File: config.mk
export PLATFORM = asap7
export DESIGN_NAME = write_back_register_file_flat
export DESIGN_NICKNAME = d
export VERILOG_FILES = /design/src/rtl/write_back_register_file_if.sv /design/src/rtl/write_back_register_file.sv /design/src/flat_wrapper.sv
export SDC_FILE = /design/constraint.sdc
export NUM_CORES = 1
export LEC_CHECK = 0
export ABC_AREA = 1
export BUFFER_PORTS_ARGS = -buffer_cell BUFx2_ASAP7_75t_R
export CAP_MARGIN = 5
export CORE_MARGIN = 2
export CORE_UTILIZATION = 45
export CORNER = TC
export CTS_CLUSTER_SIZE = 24
export DETAILED_ROUTE_END_ITERATION = 7
export GPL_TIMING_DRIVEN = 0
export PLACE_DENSITY = 0.64
export SLEW_MARGIN = 20
export SYNTH_ARGS = -nofsm -noshare
export SYNTH_HDL_FRONTEND = slang
export SYNTH_SLANG_ARGS = --single-unit
File: constraint.sdc
# times in ps, capacitances in fF
create_clock -name Clock -period 370 [get_ports Clock]
set_input_delay 37 -clock Clock [delete_from_list [all_inputs] [get_ports Clock]]
set_output_delay 37 -clock Clock [all_outputs]
set_load 2 [all_outputs]
File: src/rtl/write_back_register_file_if.sv
// Write-back/read bundle between the CPU datapath and the architectural register file.
interface write_back_register_file_if #(
    parameter int DATA_WIDTH = 17,
    parameter int ADDR_WIDTH = 4
);
    logic [DATA_WIDTH-1:0] WriteData;
    logic [ADDR_WIDTH-1:0] WriteAddr;
    logic                  WriteEnable;
    logic [ADDR_WIDTH-1:0] ReadAddr1;
    logic [ADDR_WIDTH-1:0] ReadAddr2;
    logic [DATA_WIDTH-1:0] ReadData1;
    logic [DATA_WIDTH-1:0] ReadData2;
    logic [DATA_WIDTH-1:0] LinkValue;
    logic                  ClearStart;
    logic                  Busy;

    modport master (
        output WriteData, WriteAddr, WriteEnable, ReadAddr1, ReadAddr2, ClearStart,
        input  ReadData1, ReadData2, LinkValue, Busy
    );

    modport slave (
        input  WriteData, WriteAddr, WriteEnable, ReadAddr1, ReadAddr2, ClearStart,
        output ReadData1, ReadData2, LinkValue, Busy
    );
endinterface

File: src/rtl/write_back_register_file.sv
// Sixteen-entry architectural register file with r0 hardwired to zero, a same-cycle
// write-to-read bypass and a sequential clear sweep controlled by a two-state machine.
module write_back_register_file #(
    parameter int DATA_WIDTH = 17,
    parameter int ADDR_WIDTH = 4,
    parameter int LINK_REG   = 10
) (
    input  logic                     Clock,
    input  logic                     Reset,
    write_back_register_file_if.slave bus
);
    localparam int NREGS = 2 ** ADDR_WIDTH;
    localparam logic [ADDR_WIDTH-1:0] LAST_IDX = {ADDR_WIDTH{1'b1}};

    typedef enum logic {IDLE, CLEAR} state_t;

    state_t                state;
    logic                  busy;
    logic [ADDR_WIDTH-1:0] counter;
    logic [DATA_WIDTH-1:0] regs [NREGS];
    logic                  wr_ok;

    // Writes (and therefore the bypass) are only honoured outside the sweep.
    assign wr_ok = bus.WriteEnable && !busy && (bus.WriteAddr != '0);

    always_ff @(posedge Clock) begin
        if (Reset) begin
            state   <= IDLE;
            busy    <= 1'b0;
            counter <= '0;
            for (int i = 0; i < NREGS; i++) begin
                regs[i] <= '0;
            end
        end else begin
            if (wr_ok) begin
                regs[bus.WriteAddr] <= bus.WriteData;
            end
            case (state)
                IDLE: begin
                    if (bus.ClearStart) begin
                        state   <= CLEAR;
                        busy    <= 1'b1;
                        counter <= {{(ADDR_WIDTH-1){1'b0}}, 1'b1};
                    end
                end
                CLEAR: begin
                    regs[counter] <= '0;
                    if (counter == LAST_IDX) begin
                        state <= IDLE;
                        busy  <= 1'b0;
                    end else begin
                        counter <= counter + 1'b1;
                    end
                end
                default: begin
                    state <= IDLE;
                    busy  <= 1'b0;
                end
            endcase
        end
    end

    always_comb begin
        bus.ReadData1 = regs[bus.ReadAddr1];
        if (bus.ReadAddr1 == '0) begin
            bus.ReadData1 = '0;
        end else if (wr_ok && (bus.ReadAddr1 == bus.WriteAddr)) begin
            bus.ReadData1 = bus.WriteData;
        end
    end

    always_comb begin
        bus.ReadData2 = regs[bus.ReadAddr2];
        if (bus.ReadAddr2 == '0) begin
            bus.ReadData2 = '0;
        end else if (wr_ok && (bus.ReadAddr2 == bus.WriteAddr)) begin
            bus.ReadData2 = bus.WriteData;
        end
    end

    assign bus.LinkValue = regs[LINK_REG];
    assign bus.Busy      = busy;
endmodule

File: src/flat_wrapper.sv
// flat-port wrapper written by rule: the top's interface ports become plain ports
module write_back_register_file_flat 
#(
    parameter int DATA_WIDTH = 17,
    parameter int ADDR_WIDTH = 4,
    parameter int LINK_REG   = 10
)
  (Clock, Reset, bus_WriteData, bus_WriteAddr, bus_WriteEnable, bus_ReadAddr1, bus_ReadAddr2, bus_ClearStart, bus_ReadData1, bus_ReadData2, bus_LinkValue, bus_Busy);
  write_back_register_file_if #(.DATA_WIDTH(DATA_WIDTH), .ADDR_WIDTH(ADDR_WIDTH)) bus_i ();
  input  logic Clock;
  input  logic Reset;
  input wire logic [$bits(bus_i.WriteData)-1:0] bus_WriteData;
  input wire logic [$bits(bus_i.WriteAddr)-1:0] bus_WriteAddr;
  input wire logic [$bits(bus_i.WriteEnable)-1:0] bus_WriteEnable;
  input wire logic [$bits(bus_i.ReadAddr1)-1:0] bus_ReadAddr1;
  input wire logic [$bits(bus_i.ReadAddr2)-1:0] bus_ReadAddr2;
  input wire logic [$bits(bus_i.ClearStart)-1:0] bus_ClearStart;
  output wire logic [$bits(bus_i.ReadData1)-1:0] bus_ReadData1;
  output wire logic [$bits(bus_i.ReadData2)-1:0] bus_ReadData2;
  output wire logic [$bits(bus_i.LinkValue)-1:0] bus_LinkValue;
  output wire logic [$bits(bus_i.Busy)-1:0] bus_Busy;
  assign bus_i.WriteData = bus_WriteData;
  assign bus_i.WriteAddr = bus_WriteAddr;
  assign bus_i.WriteEnable = bus_WriteEnable;
  assign bus_i.ReadAddr1 = bus_ReadAddr1;
  assign bus_i.ReadAddr2 = bus_ReadAddr2;
  assign bus_i.ClearStart = bus_ClearStart;
  assign bus_ReadData1 = bus_i.ReadData1;
  assign bus_ReadData2 = bus_i.ReadData2;
  assign bus_LinkValue = bus_i.LinkValue;
  assign bus_Busy = bus_i.Busy;
  write_back_register_file #(.DATA_WIDTH(DATA_WIDTH), .ADDR_WIDTH(ADDR_WIDTH), .LINK_REG(LINK_REG)) u_core (.Clock(Clock), .Reset(Reset), .bus(bus_i));
endmodule
# --- Word-level counts from Yosys, hierarchy flattened ---
# Memory sizes are Yosys's and may differ from the RTL's.
# Cells that the tools add are included.
totals:
  word_cells: 51
  rom_bits: 0
  latchBits: 0
  output_inout_bits: 52
  ff_bits: 6
  ramBits: 272
  in_bits: 33
  memories: 1
mem_list:
  columns: ["name", "depth", "word_bits", "rd", "rd_ports_with_merged_regs", "write_ports", "line", "text"]
  rows:
  - ["u_core.regs", 16, 17, 3, 0, 16, "write_back_register_file.sv:20", "logic [DATA_WIDTH-1:0] regs [NREGS];"]
op_classes:
  n_shift: 0
  n_lt_le_gt_ge: 0
  bitwise: 1
  n_reduce_logical: 12
  n_mux: 27
  addsub: 1
  div_mod_pow: 0
  multipliers: 0
  n_eq_ne: 6
op_table:
  columns: ["op", "n"]
  rows:
  - ["$mux 17", 6]
  - ["$reduce_or 17->1", 2]
  - ["$mux 4", 4]
  - ["$mux 1", 14]
  - ["$eq 4x4->1", 2]
  - ["$logic_not 4->1", 2]
  - ["$pmux 4 s2", 1]
  - ["$ne 2x2->1 const B", 3]
  - ["$add 4x1->4 const B", 1]
  - ["$eq 4x4->1 const B", 1]
  - ["$logic_and 1x1->1", 4]
  - ["$pmux 1 s2", 2]
  - ["$reduce_and 2->1", 2]
  - ["$reduce_bool 4->1", 1]
  - ["$logic_not 1->1", 1]
  - ["$not 1->1", 1]

# --- Longest topological paths before layout ---
# Gate-level depths: netlist of run 1.
depth:
  depth_word: 8
  mapped_depth: 9
  ltp_nobuf: 7

# --- Worst setup path before layout of run 1 ---
# No wires, ideal clock.
synth_timing:
  path_kind: "in2out"
  startpoint: "in bus_WriteAddr[1]"
  endpoint: "out bus_ReadData2[10]"
  setup_slack_ps: 64.6
  required_ps: 333.0
  path_buffers: 3
  arrival_time_ps: 268.4
  stages: 8
  cell_sequence: "BUFx3 > NOR2x2 > AOI21x1 > BUFx6f > NAND3x1 > BUFx4f > OAI21x1 > AOI21x1"
synth_via:
  elab_chain_cells: 5
  word_cells_on_any_way: 6
  cone_classes: "eq/ne (1); mux (2); reduce/logical (3)"
synth_rtl:
  columns: ["item", "line", "text"]
  rows:
  - ["start: declaration", "flat_wrapper.sv:13", "input wire logic [$bits(bus_i.WriteAddr)-1:0] bus_WriteAddr;"]
  - ["$reduce_bool 4->1", "write_back_register_file.sv:24", "assign wr_ok = bus.WriteEnable && !busy && (bus.WriteAddr != '0);"]
  - ["$logic_and 1x1->1", "write_back_register_file.sv:24", null]
  - ["$logic_and 1x1->1 *", "write_back_register_file.sv:76", "end else if (wr_ok && (bus.ReadAddr2 == bus.WriteAddr)) begin"]
  - ["$mux 17 *", "write_back_register_file.sv:76", null]
  - ["$mux 17 *", "write_back_register_file.sv:74", "if (bus.ReadAddr2 == '0) begin"]
  - ["end: declaration", "flat_wrapper.sv:19", "output wire logic [$bits(bus_i.ReadData2)-1:0] bus_ReadData2;"]
# Every way passes the cells marked *; elsewhere a longest branch is shown, timed or not.

# --- Worst setup path in the final report of run 1 ---
layout_timing:
  startpoint: "reg u_core.busy, in the netlist u_core.bus.Busy"
  endpoint: "out bus_ReadData1[2]"
layout_via:
  elab_chain_cells: 6
layout_rtl:
  columns: ["item", "line", "text"]
  rows:
  - ["start: declaration", "write_back_register_file.sv:18", "logic busy;"]
  - ["start signal: assignment", "write_back_register_file.sv:29", "busy <= 1'b0;"]
  - ["start signal: assignment", "write_back_register_file.sv:42", "busy <= 1'b1;"]
  - ["start signal: assignment", "write_back_register_file.sv:50", "busy <= 1'b0;"]
  - ["$logic_not 1->1", "write_back_register_file.sv:24", null]
  - ["$logic_and 1x1->1 (2 in a row)", "write_back_register_file.sv:24", null]
  - ["$logic_and 1x1->1", "write_back_register_file.sv:67", "end else if (wr_ok && (bus.ReadAddr1 == bus.WriteAddr)) begin"]
  - ["$mux 17", "write_back_register_file.sv:67", null]
  - ["$mux 17", "write_back_register_file.sv:65", "if (bus.ReadAddr1 == '0) begin"]
  - ["end: declaration", "flat_wrapper.sv:18", "output wire logic [$bits(bus_i.ReadData1)-1:0] bus_ReadData1;"]
# No other way between the ends.

==> metrics.md, run 1 <==
| Metric | Value |
|---|---|
| Final setup violation count | `31` |
| Antenna Cells | `0` |
| GP Congestion | `0.631` |
| Synth Cell Area | `296 µm²` |
| Port Buffer Count | `54` |
| Setup crit end | `bus_ReadData1[2]` |
| Top area cells in the synthesized netlist | `DFFHQNx1 26%, NAND2x1 25%, AOI21x1 18%` |
| Critical Path Source Type | `flop` |
| Final non-filler cell total | `2987` |
| Yosys warnings | `1` |
| I/O pins | `85` |
| Gr usage total | `12.0%` |
| H-tree levels | `1` |
| Crit path required time | `333 ps` |
| Core footprint | `650 µm²` |
| Design area | `319 µm²` |
| Top-count cell post-synth | `NAND2x1` |
| DR vias | `23312` |
| Final worst slack | `-12.4 ps` |
| TritonCTS Buffers | `18` |
| Synth cell types | `30` |
| Initial Util | `45.6%` |
| Skew-Pair Late Insertion Delay | `90 ps` |
| DIE WIDTH | `29.7 µm` |
| Max Cap Viol | `0` |
| DP Area | `307 µm²` |
| Die area | `879 µm²` |
| Max clock buf depth | `3` |
| Site Rows | `94` |
| Pre-CTS setup slack | `-29.3 ps` |
| Worst Path Max Fanout | `7` |
| Post-layout min period | `382 ps` |
| Post-Synthesis Net Count | `2672` |
| Clock share of power | `38.3%` |
| FF-to-FF End | `u_core.regs[13][14]$_SDFFE_PP0P_` |
| Crit path kind | `reg -> out` |
| Share of cells above drive strength 1 | `16.1%` |
| Post-Synthesis Cells | `2639` |
| Worst-Margin Slew | `135 ps` |
| Post-synth top area cell | `DFFHQNx1` |
| Slack of the worst reg-to-reg path | `4 ps` |
| Cell Int Power | `0.00135 W` |
| P_sw | `0.000592 W` |
| Final WL | `9.17 mm` |
| Tcrit/Tclk final | `103%` |
| Reg-to-reg startpoint | `u_core.bus.Busy$_SDFFE_PP0P_` |
| Vias per Instance | `7.80` |
| Initial DRT Pass Iterations | `5` |
| Synth top cells by count | `835 x NAND2x1, 451 x AOI21x1, 278 x INVx1` |
| Top_reg_cell synth | `DFFHQNx1` |
| Vias in the first global route | `20281` |
| Sequential cell area fraction in the yosys report | `25.7%` |
| Syn_area_per_cell | `0.112 µm²` |
| Clock slew at reported path FFs | `17 ps` |
| TritonCTS clock tree | `built` |
| Root Buffer | `BUFx8` |
| Post-synth top area share | `25.7%` |
| Die height | `29.7 µm` |
| Total Neg Setup Slack | `-229 ps` |
| Final hold viol count | `0` |
| RSZ-0062 raised after global routing | `yes` |
| Sw frac | `30.5%` |
| Final #Nets | `2772` |
| Setup crit start | `u_core.bus.Busy$_SDFFE_PP0P_` |
| Hold WC Path Type | `in -> reg` |
| Dpl hpwl | `7.18 mm` |
| Worst Skew | `8.11 ps` |
| Worst setup EP type | `output port` |
| Cells on worst reg2reg path | `10` |
| Violated checks | `setup timing` |
| GRT overflow | `0` |
| Post-DR wirelength/cell | `3.07 µm` |
| Total DRC errors in the routed layout | `0` |
| Antenna Nets Post-Route | `0` |
| Seq pwr share | `44.2%` |
| Run status | `complete, but fails checks` |
| Arr. time, crit path | `345 ps` |
| Placed cells | `2929` |
| Rel. slew slack | `57.8%` |
| First-pass GRT wire length | `12.9 mm` |
| Combinational power share | `17.5%` |
| Fin. max-slew vios | `0` |
| CTS sink cnt | `261` |
| Fmax achieved | `2610 MHz` |
| Power Density | `6080 nW/µm²` |
| Iteration-0 DRC Markers | `354` |
| Post-synthesis register bit count | `261` |
| Max IR drop VDD | `0.00318 V` |
| Final Util | `49.1%` |
| Async set-or-reset flop fraction in the synthesized netlist | `0%` |
| Largest net degree at the start of global routing | `23` |
| Leakage | `307 nW` |
| Layout area overhead | `7.70%` |
==> stage by stage <==
stage          power (W)  hold slack [ps]
2_1_floorplan    0.00114             70.6
3_3_place_gp     0.00120             73.1
3_5_place_dp     0.00121             73.7
4_1_cts          0.00193          0.00657
5_1_grt          0.00197             2.76
6_report         0.00194             2.39
==> cell type report <==
class	count	area, µm²
inverter	294	13.2
fill	3519	331
clock inverter	7	0.816
clock buffer	25	6.90
sequential	261	76.1
timing repair buffer	81	6.79
buffer	214	17.3
tap	236	6.88
multi-input combinational	1869	191
==> layout by cell type (no fill, tap or decap), types with 9 or more instances in the layout <==
master,n
AO31x2,15
AO21x1,157
INVx1,275
INVx2,18
NOR2x2,16
BUFx4f,13
DFFHQNx1,261
AND2x2,15
BUFx3,62
OAI21x1,136
BUFx6f,13
BUFx2,207
NAND3x1,56
NOR2x1,107
AND3x1,13
AOI21x1,451
AOI211x1,9
BUFx16f,16
OA21x2,30
NAND2x1,833
==> cell families after synthesis <==
kind of cell | share of synthesized area, %
buffers and inverters | 10.2
flip-flops | 25.7
AND/OR/NAND/NOR | 32.6
XOR/XNOR | 0.650
AO/OA/AOI/OAI | 30.8
==> power groups by stage <==
stage | clock network (W) | logic (W) | registers, W
floorplan | 0 | 0.000251 | 0.000885
global placement | 0 | 0.000319 | 0.000886
detailed placement | 0 | 0.000321 | 0.000886
CTS | 0.000740 | 0.000333 | 0.000859
global route | 0.000764 | 0.000347 | 0.000856
finish | 0.000742 | 0.000339 | 0.000857
==> critical path, stage by stage, from the launching register on <==
cell,delay (ps)
DFFHQNx1,57
NAND2x1,22
AOI21x1,17
BUFx6f,25
BUFx12f,20
NAND2x2,15
BUFx6f,29
OAI21x1,13
AOI21x1,26
BUFx3,26
==> how the worst min path moves through the flow <==
| stage | start | to | cells after the start |
|---|---|---|---|
| finish | bus_WriteData[6] | u_core.regs[7][6]$_SDFFE_PP0P_ | 3 |
| global route | bus_WriteData[8] | u_core.regs[6][8]$_SDFFE_PP0P_ | 3 |
| CTS | bus_WriteData[13] | u_core.regs[6][13]$_SDFFE_PP0P_ | 3 |
| detailed placement | u_core.regs[9][1]$_SDFFE_PP0P_ | u_core.regs[9][1]$_SDFFE_PP0P_ | 3 |
| global placement | u_core.regs[13][16]$_SDFFE_PP0P_ | u_core.regs[13][16]$_SDFFE_PP0P_ | 3 |
| floorplan | u_core.regs[7][6]$_SDFFE_PP0P_ | u_core.regs[7][6]$_SDFFE_PP0P_ | 3 |
==> repair_timing <==
action	4_1_cts	5_1_grt
pin swaps	6	4
setup buffers	12	1
endpoints found under the setup margin	34	145
resized for setup	49	20
gates cloned	1	1
hold buffers	13	0
endpoints found under the hold margin	56	0
==> per-layer routing <==
metal | routed length (µm) | global-route usage, % | share of wire [%] | vias up
M1 | - | - | - | 8535
M2 | 3370 | 28.4 | 37 | 12863
M3 | 4360 | 24.1 | 48 | 1727
M4 | 1150 | 3.33 | 13 | 183
M5 | 283 | 2.35 | 3.1 | 4
M6 | 4 | 0 | 0.044 | 0
M7 | 0 | 0 | 0 | -
==> flip-flops by register name, indices dropped and copies added (netlist names) <==
name	flops
u_core.regs	255
u_core.state	1
u_core.counter	4
u_core.bus.Busy	1
No activity file was read; power rests on OpenSTA's default activity.
==> inputs of run 2 (changes only) <==
--- a/config.mk
+++ b/config.mk
@@ -9,12 +9,12 @@
 export BUFFER_PORTS_ARGS = -buffer_cell BUFx2_ASAP7_75t_R
 export CAP_MARGIN = 5
 export CORE_MARGIN = 2
-export CORE_UTILIZATION = 45
+export CORE_UTILIZATION = 50
 export CORNER = TC
 export CTS_CLUSTER_SIZE = 24
 export DETAILED_ROUTE_END_ITERATION = 7
 export GPL_TIMING_DRIVEN = 0
-export PLACE_DENSITY = 0.64
+export PLACE_DENSITY = 0.7
 export SLEW_MARGIN = 20
 export SYNTH_ARGS = -nofsm -noshare
 export SYNTH_HDL_FRONTEND = slang
==> run 2 against run 1 <==
Net effect:
- the run still ends with setup timing unresolved
- utilization up 5.3 points
- sequential share of layout area up 0.14 points
- clock skew up 0.94 ps
- critical endpoint is now bus_ReadData1[7]
- largest power group unchanged
==> metrics.md, run 2 (synthesized netlist as in run 1, its figures left out) <==
| Metric | Value |
|---|---|
| Run status | `complete, but fails checks` |
| Violated checks | `setup timing` |
| Startpoint of the worst hold path | `bus_WriteData[14]` |
| Hold EP | `u_core.regs[10][14]$_SDFFE_PP0P_` |
| Die height | `28.3 µm (-4.4%)` |
| CTS sink cnt | `261 (unchanged)` |
| Reg-to-reg startpoint | `u_core.bus.Busy$_SDFFE_PP0P_` |
| DR vias | `23373 (+0.26%)` |
| TritonCTS clock tree | `built` |
| Arr. time, crit path | `357 ps (+12 ps)` |
| Top reg by flops | `u_core.regs` |
| First-pass GRT wire length | `12.6 mm (-2.1%)` |
| Vias per Instance | `7.97 (+2.2%)` |
| Final Util | `54.4% (+5.3 points)` |
| Worst path slowest cell | `NAND2x1` |
| DR WL M3 | `4.08 mm (-6.5%)` |
| Setup crit start | `bus_ReadAddr1[1]` |
| Most common cell after layout, fill and taps aside | `NAND2x1` |
| Clock slew at reported path FFs | `18 ps (+2 ps)` |
| Power Density | `6040 nW/µm² (-0.53%)` |
| Core footprint | `583 µm² (-10%)` |
| CP cell instances | `BUFx3 > INVx1 > NAND2x1 > INVx2 > BUFx2 > NAND2x1 > AOI21x1 > AOI211x1 > AOI21x1 > BUFx3` |
| Rel. slew slack | `59.4% (+1.6 points)` |
| Max IR drop VDD | `0.00316 V (-0.54%)` |
| Hold WC Path Type | `in -> reg` |
| GP Congestion | `0.626 (-0.79%)` |
| Cells on worst reg2reg path | `10 (unchanged)` |
| Port Buffer Count | `54 (unchanged)` |
| M4 Wirelength | `1.29 mm (+13%)` |
| Initial Util | `50.8% (+5.2 points)` |
| H-tree levels | `1 (unchanged)` |
| M2 WL | `3.22 mm (-4.7%)` |
| I/O pins | `85 (unchanged)` |
| Slack of the worst reg-to-reg path | `13 ps (+8 ps)` |
| Vias in the first global route | `20187 (-0.46%)` |
| Design area | `317 µm² (-0.59%)` |
| Fill cells | `3158 (-10%)` |
| Largest net degree at the start of global routing | `22 (-4.3%)` |
| Antenna Cells | `0 (unchanged)` |
| Crit path kind | `in -> out` |
| Critical Path Source Type | `primary input` |
| Hold depth | `3 (unchanged)` |
| FF-to-FF End | `u_core.regs[13][7]$_SDFFE_PP0P_` |
| Max Cap Viol | `0 (unchanged)` |
| DIE WIDTH | `28.3 µm (-4.4%)` |
| Final WL | `8.90 mm (-3.0%)` |
| Total DRC errors in the routed layout | `0 (unchanged)` |
| Final hold viol count | `0 (unchanged)` |
| Final worst slack | `-24.3 ps (-11.9 ps)` |
| Antenna Nets Post-Route | `0 (unchanged)` |
| TritonCTS Buffers | `18 (unchanged)` |
| Worst Skew | `9.05 ps (+0.944 ps)` |
| Pre-CTS setup slack | `-29.1 ps (+0.183 ps)` |
| GRT overflow | `0 (unchanged)` |
| Post-layout min period | `394 ps (+11.9 ps)` |
| Final setup violation count | `34 (+9.7%)` |
| Max clock buf depth | `3 (unchanged)` |
| RSZ-0062 raised after global routing | `yes` |
| Site Rows | `89 (-5.3%)` |
| Fin. max-slew vios | `0 (unchanged)` |
| Biggest regs | `u_core.regs: 255 flops, u_core.counter: 4 flops` |
| Die area | `803 µm² (-8.7%)` |
| Initial DRT Pass Iterations | `4 (-1)` |
| Iteration-0 DRC Markers | `397 (+12%)` |
| Skew-Pair Late Insertion Delay | `91 ps (about the same)` |
| Fmax achieved | `2540 MHz (-3.0%)` |
| Dpl hpwl | `6.90 mm (-3.8%)` |
| Most frequent cells in the layout | `835 x NAND2x1, 451 x AOI21x1, 276 x INVx1, 261 x DFFHQNx1, 202 x BUFx2` |
| Worst-Margin Slew | `130 ps (-5.16 ps)` |
| Gr usage total | `13.0% (+0.97 points)` |
| Post-DR wirelength/cell | `3.04 µm (-1.1%)` |
| Share of cells above drive strength 1 | `15.5% (-0.52 points)` |
| Largest register FFs | `255 (unchanged)` |
| Leakage | `308 nW (+0.38%)` |
| Final #Nets | `2774 (+0.072%)` |
| Worst Path Max Fanout | `10 (+3)` |
| Root Buffer | `BUFx8` |
| Max incr delay on CP | `56 ps (about the same)` |
| Crit path required time | `333 ps (about the same)` |
| DP Area | `305 µm² (-0.55%)` |
| Worst setup EP type | `output port` |
| Tcrit/Tclk final | `107% (+3.2 points)` |
| Layout area overhead | `7.07%` |
==> run 2: per-layer routing <==
layer / vias to the layer above / global-route usage, % / part of all wire, %
M1: 8540 / - / -
M2: 12772 / 30.9 / 36
M3: 1860 / 25.2 / 46
M4: 201 / 4.33 / 15
M5: 0 / 2.76 / 3.5
M6: 0 / 0 / 0
M7: - / 0 / 0
==> run 2: layout make-up <==
cell class | instances | area [µm²] | area share (%)
Multi-Input combinational cell | 1869 | 190 | 59.9
Clock inverter | 4 | 0.539 | 0.170
Tap cell | 178 | 5.19 | 1.64
Buffer | 215 | 17.4 | 5.50
Clock buffer | 28 | 6.85 | 2.16
Inverter | 294 | 13.2 | 4.17
Timing Repair Buffer | 82 | 7.74 | 2.44
Sequential cell | 261 | 76.1 | 24.0
==> run 2: timing repair <==
action                                  CTS  global route
hold buffers                              9             0
resized for setup                        68             4
endpoints found under the setup margin   34            34
setup buffers                            15             1
pin swaps                                 5             6
hold endpoints to repair                 47             0
cloned                                    3             0
==> run 2: power breakdown <==
group / internal [W] / switching (W)
Sequential: 0.000852 / 0.00000543
Combinational: 0.0000967 / 0.000245
Clock: 0.000387 / 0.000331
==> run 2: worst max path at each step <==
stage	endpoint	cells past startpoint	slack, ps
5_1_grt	bus_ReadData1[0]	9	-33
4_1_cts	bus_ReadData1[0]	9	-16
3_5_place_dp	bus_ReadData2[10]	9	-29
2_1_floorplan	bus_ReadData2[10]	8	65
6_report	bus_ReadData1[7]	10	-24
3_3_place_gp	bus_ReadData2[10]	9	-32
==> run 2: critical path: cells and delay by family <==
family                 cells  cell delay (ps)
AOI/OAI and AO/OA          3               73
and+or+nand+nor            2               79
buffers and inverters      5              159
==> run 2: through the flow <==
step	hold slack (ps)	TNS [ps]	cells	total power, W
after global routing	1.11	-871	2931	0.00195
after CTS	0.707	-329	2930	0.00191
after global placement	73.4	-515	2871	0.00120
final	2.79	-438	2931	0.00192
after detailed placement	74.0	-521	2871	0.00121
after floorplan	70.6	0	2639	0.00114
==> inputs of run 3 (changes only) <==
--- a/config.mk
+++ b/config.mk
@@ -8,6 +8,7 @@
 export ABC_AREA = 1
 export BUFFER_PORTS_ARGS = -buffer_cell BUFx2_ASAP7_75t_R
 export CAP_MARGIN = 5
+export CORE_ASPECT_RATIO = 0.6
 export CORE_MARGIN = 2
 export CORE_UTILIZATION = 50
 export CORNER = TC
==> run 3 against run 2 <==
Net effect:
- the run still ends with setup timing unresolved
- sequential cell count unchanged
- fmax increased by 0.67%
- sequential power barely moved
- final cell count shrank 0.55%
- largest cell class unchanged
==> metrics.md, run 3 (synthesized netlist as in run 1, its figures left out) <==
| Metric | Value |
|---|---|
| Cells on worst reg2reg path | `10 (unchanged)` |
| Arr. time, crit path | `355 ps (-3 ps)` |
| Crit path kind | `in -> out` |
| Fmax achieved | `2550 MHz (+0.67%)` |
| Post-DR wirelength/cell | `3.28 µm (+8.2%)` |
| Hold EP | `u_core.regs[10][12]$_SDFFE_PP0P_` |
| GP Congestion | `0.667 (+6.5%)` |
| Dpl hpwl | `7.52 mm (+8.9%)` |
| DIE WIDTH | `35.4 µm (+25%)` |
| H-tree levels | `1 (unchanged)` |
| Max IR drop VDD | `0.00435 V (+37%)` |
| Most frequent CP cell | `AOI21x1` |
| Vias per Instance | `8.26 (+3.6%)` |
| Hold depth | `3 (unchanged)` |
| Max clock buf depth | `3 (unchanged)` |
| Startpoint of the worst hold path | `bus_WriteData[12]` |
| Tcrit/Tclk final | `106% (-0.71 points)` |
| Worst Path Max Fanout | `10 (unchanged)` |
| Initial DRT Pass Iterations | `6 (+2)` |
| TritonCTS clock tree | `built` |
| Reg-to-reg startpoint | `u_core.bus.Busy$_SDFFE_PP0P_` |
| Clock slew at reported path FFs | `15 ps (-3 ps)` |
| Crit path required time | `333 ps (about the same)` |
| Final setup violation count | `38 (+12%)` |
| Largest net degree at the start of global routing | `24 (+9.1%)` |
| First-pass GRT wire length | `13.3 mm (+5.2%)` |
| Final #Nets | `2766 (-0.29%)` |
| Biggest regs | `u_core.regs: 255 flops, u_core.counter: 4 flops` |
| Max Cap Viol | `0 (unchanged)` |
| Layout area overhead | `6.50%` |
| Final Util | `54.1% (-0.37 points)` |
| Design area | `315 µm² (-0.52%)` |
| Final WL | `9.57 mm (+7.6%)` |
| Initial Util | `50.8% (-0.075 points)` |
| Worst Skew | `12.6 ps (+3.50 ps)` |
| Gr usage total | `13.6% (+0.65 points)` |
| I/O pins | `85 (unchanged)` |
| GRT overflow | `0 (unchanged)` |
| Antenna Nets Post-Route | `0 (unchanged)` |
| Antenna Cells | `0 (unchanged)` |
| Site Rows | `69 (-22%)` |
| Die height | `22.9 µm (-19%)` |
| Top reg by flops | `u_core.regs` |
| Port Buffer Count | `54 (unchanged)` |
| Slack of the worst reg-to-reg path | `-2 ps (-14 ps)` |
| Hold WC Path Type | `in -> reg` |
| Max incr delay on CP | `49 ps (-7 ps)` |
| Largest register FFs | `255 (unchanged)` |
| Die area | `809 µm² (+0.80%)` |
| Root Buffer | `BUFx8` |
| Vias in the first global route | `20604 (+2.1%)` |
| Worst-Margin Slew | `133 ps (+3.26 ps)` |
| Most frequent cells in the layout | `833 x NAND2x1, 451 x AOI21x1, 276 x INVx1, 261 x DFFHQNx1, 200 x BUFx2` |
| Final hold viol count | `0 (unchanged)` |
| CP cell instances | `BUFx2 > INVx1 > BUFx2 > BUFx3 > AOI21x1 > OAI21x1 > NAND3x1 > AOI21x1 > AOI21x1 > BUFx3` |
| Critical Path Source Type | `primary input` |
| DR vias | `24086 (+3.1%)` |
| DP Area | `305 µm² (about the same)` |
| RSZ-0062 raised after global routing | `yes` |
| FF-to-FF End | `u_core.regs[11][7]$_SDFFE_PP0P_` |
| Leakage | `305 nW (-1.0%)` |
| Fin. max-slew vios | `0 (unchanged)` |
| Run status | `complete, but fails checks` |
| Iteration-0 DRC Markers | `406 (+2.3%)` |
| Worst path slowest cell | `BUFx2` |
| Violated checks | `setup timing` |
| Power Density | `5930 nW/µm² (-1.9%)` |
| TritonCTS Buffers | `16 (-2)` |
| Pre-CTS setup slack | `-33.6 ps (-4.44 ps)` |
| Total DRC errors in the routed layout | `0 (unchanged)` |
| Most common cell after layout, fill and taps aside | `NAND2x1` |
| Fill cells | `3124 (-1.1%)` |
| Skew-Pair Late Insertion Delay | `93 ps (+2 ps)` |
| Final worst slack | `-21.7 ps (+2.63 ps)` |
| Core footprint | `583 µm² (+0.15%)` |
| CTS sink cnt | `261 (unchanged)` |
| Rel. slew slack | `58.4% (-1.0 points)` |
| Post-layout min period | `392 ps (-2.63 ps)` |
| Worst setup EP type | `output port` |
| Share of cells above drive strength 1 | `15.5% (-0.047 points)` |
-- run 3: critical path, delay by kind of cell --
kind / cells / cell delay [ps]
compound gates: 4 / 83
buf+inv: 5 / 193
simple gates: 1 / 27
-- run 3: cell type report --
cell class,count,area (µm²),area share (%)
inverters,294,13.2,4.19
plain buffers,215,17.4,5.52
clock buffers,22,5.85,1.85
well taps,173,5.04,1.60
clock inverters,5,0.744,0.236
flip-flops and latches,261,76.1,24.1
repair buffers,76,6.58,2.08
multi-input cells,1869,190,60.4
-- run 3: worst max-delay path by stage --
stage                                             from                end  slack [ps]
after global placement                bus_ReadAddr2[1]   bus_ReadData2[9]         -33
after global routing      u_core.bus.Busy$_SDFFE_PP0P_   bus_ReadData1[3]         -28
after detailed placement              bus_ReadAddr2[1]   bus_ReadData2[9]         -34
final                                 bus_ReadAddr1[0]   bus_ReadData1[9]         -22
after CTS                 u_core.bus.Busy$_SDFFE_PP0P_   bus_ReadData1[3]         -20
after floorplan                       bus_WriteAddr[1]  bus_ReadData2[10]          65
-- run 3: per-layer routing --
metal	routed length, µm	track usage, %	vias to the layer above
M3	3810	22.7	2359
M1	-	-	8521
M2	3520	34.1	12970
M5	188	1.60	30
M7	13	0.172	-
M4	1990	8.32	204
M6	57	0.389	2
-- run 3: repair_timing --
action,CTS,global route
endpoints found under the hold margin,51,0
hold buffers,9,0
gates resized for setup,59,8
setup endpoints to repair,34,54
setup buffers,12,0
cloned,1,0
pin swaps,3,0
-- run 3: power by group --
part           leakage (nW)  internal [W]  total (W)  switching [W]
Clock                  9.76      0.000341   0.000669       0.000329
Combinational           238     0.0000930   0.000345       0.000251
Sequential             57.2      0.000850   0.000855     0.00000546
Total                   305       0.00128    0.00187       0.000586
-- run 3: metrics by stage --
step                      instances  hold slack, ps  power, W  setup TNS, ps
after floorplan                2639            70.6   0.00114              0
after global placement         2866            73.2   0.00121           -502
after detailed placement       2866            73.8   0.00121           -553
after CTS                      2915          0.0709   0.00186           -405
after global routing           2915            1.04   0.00189           -792
final                          2915            2.07   0.00187           -423
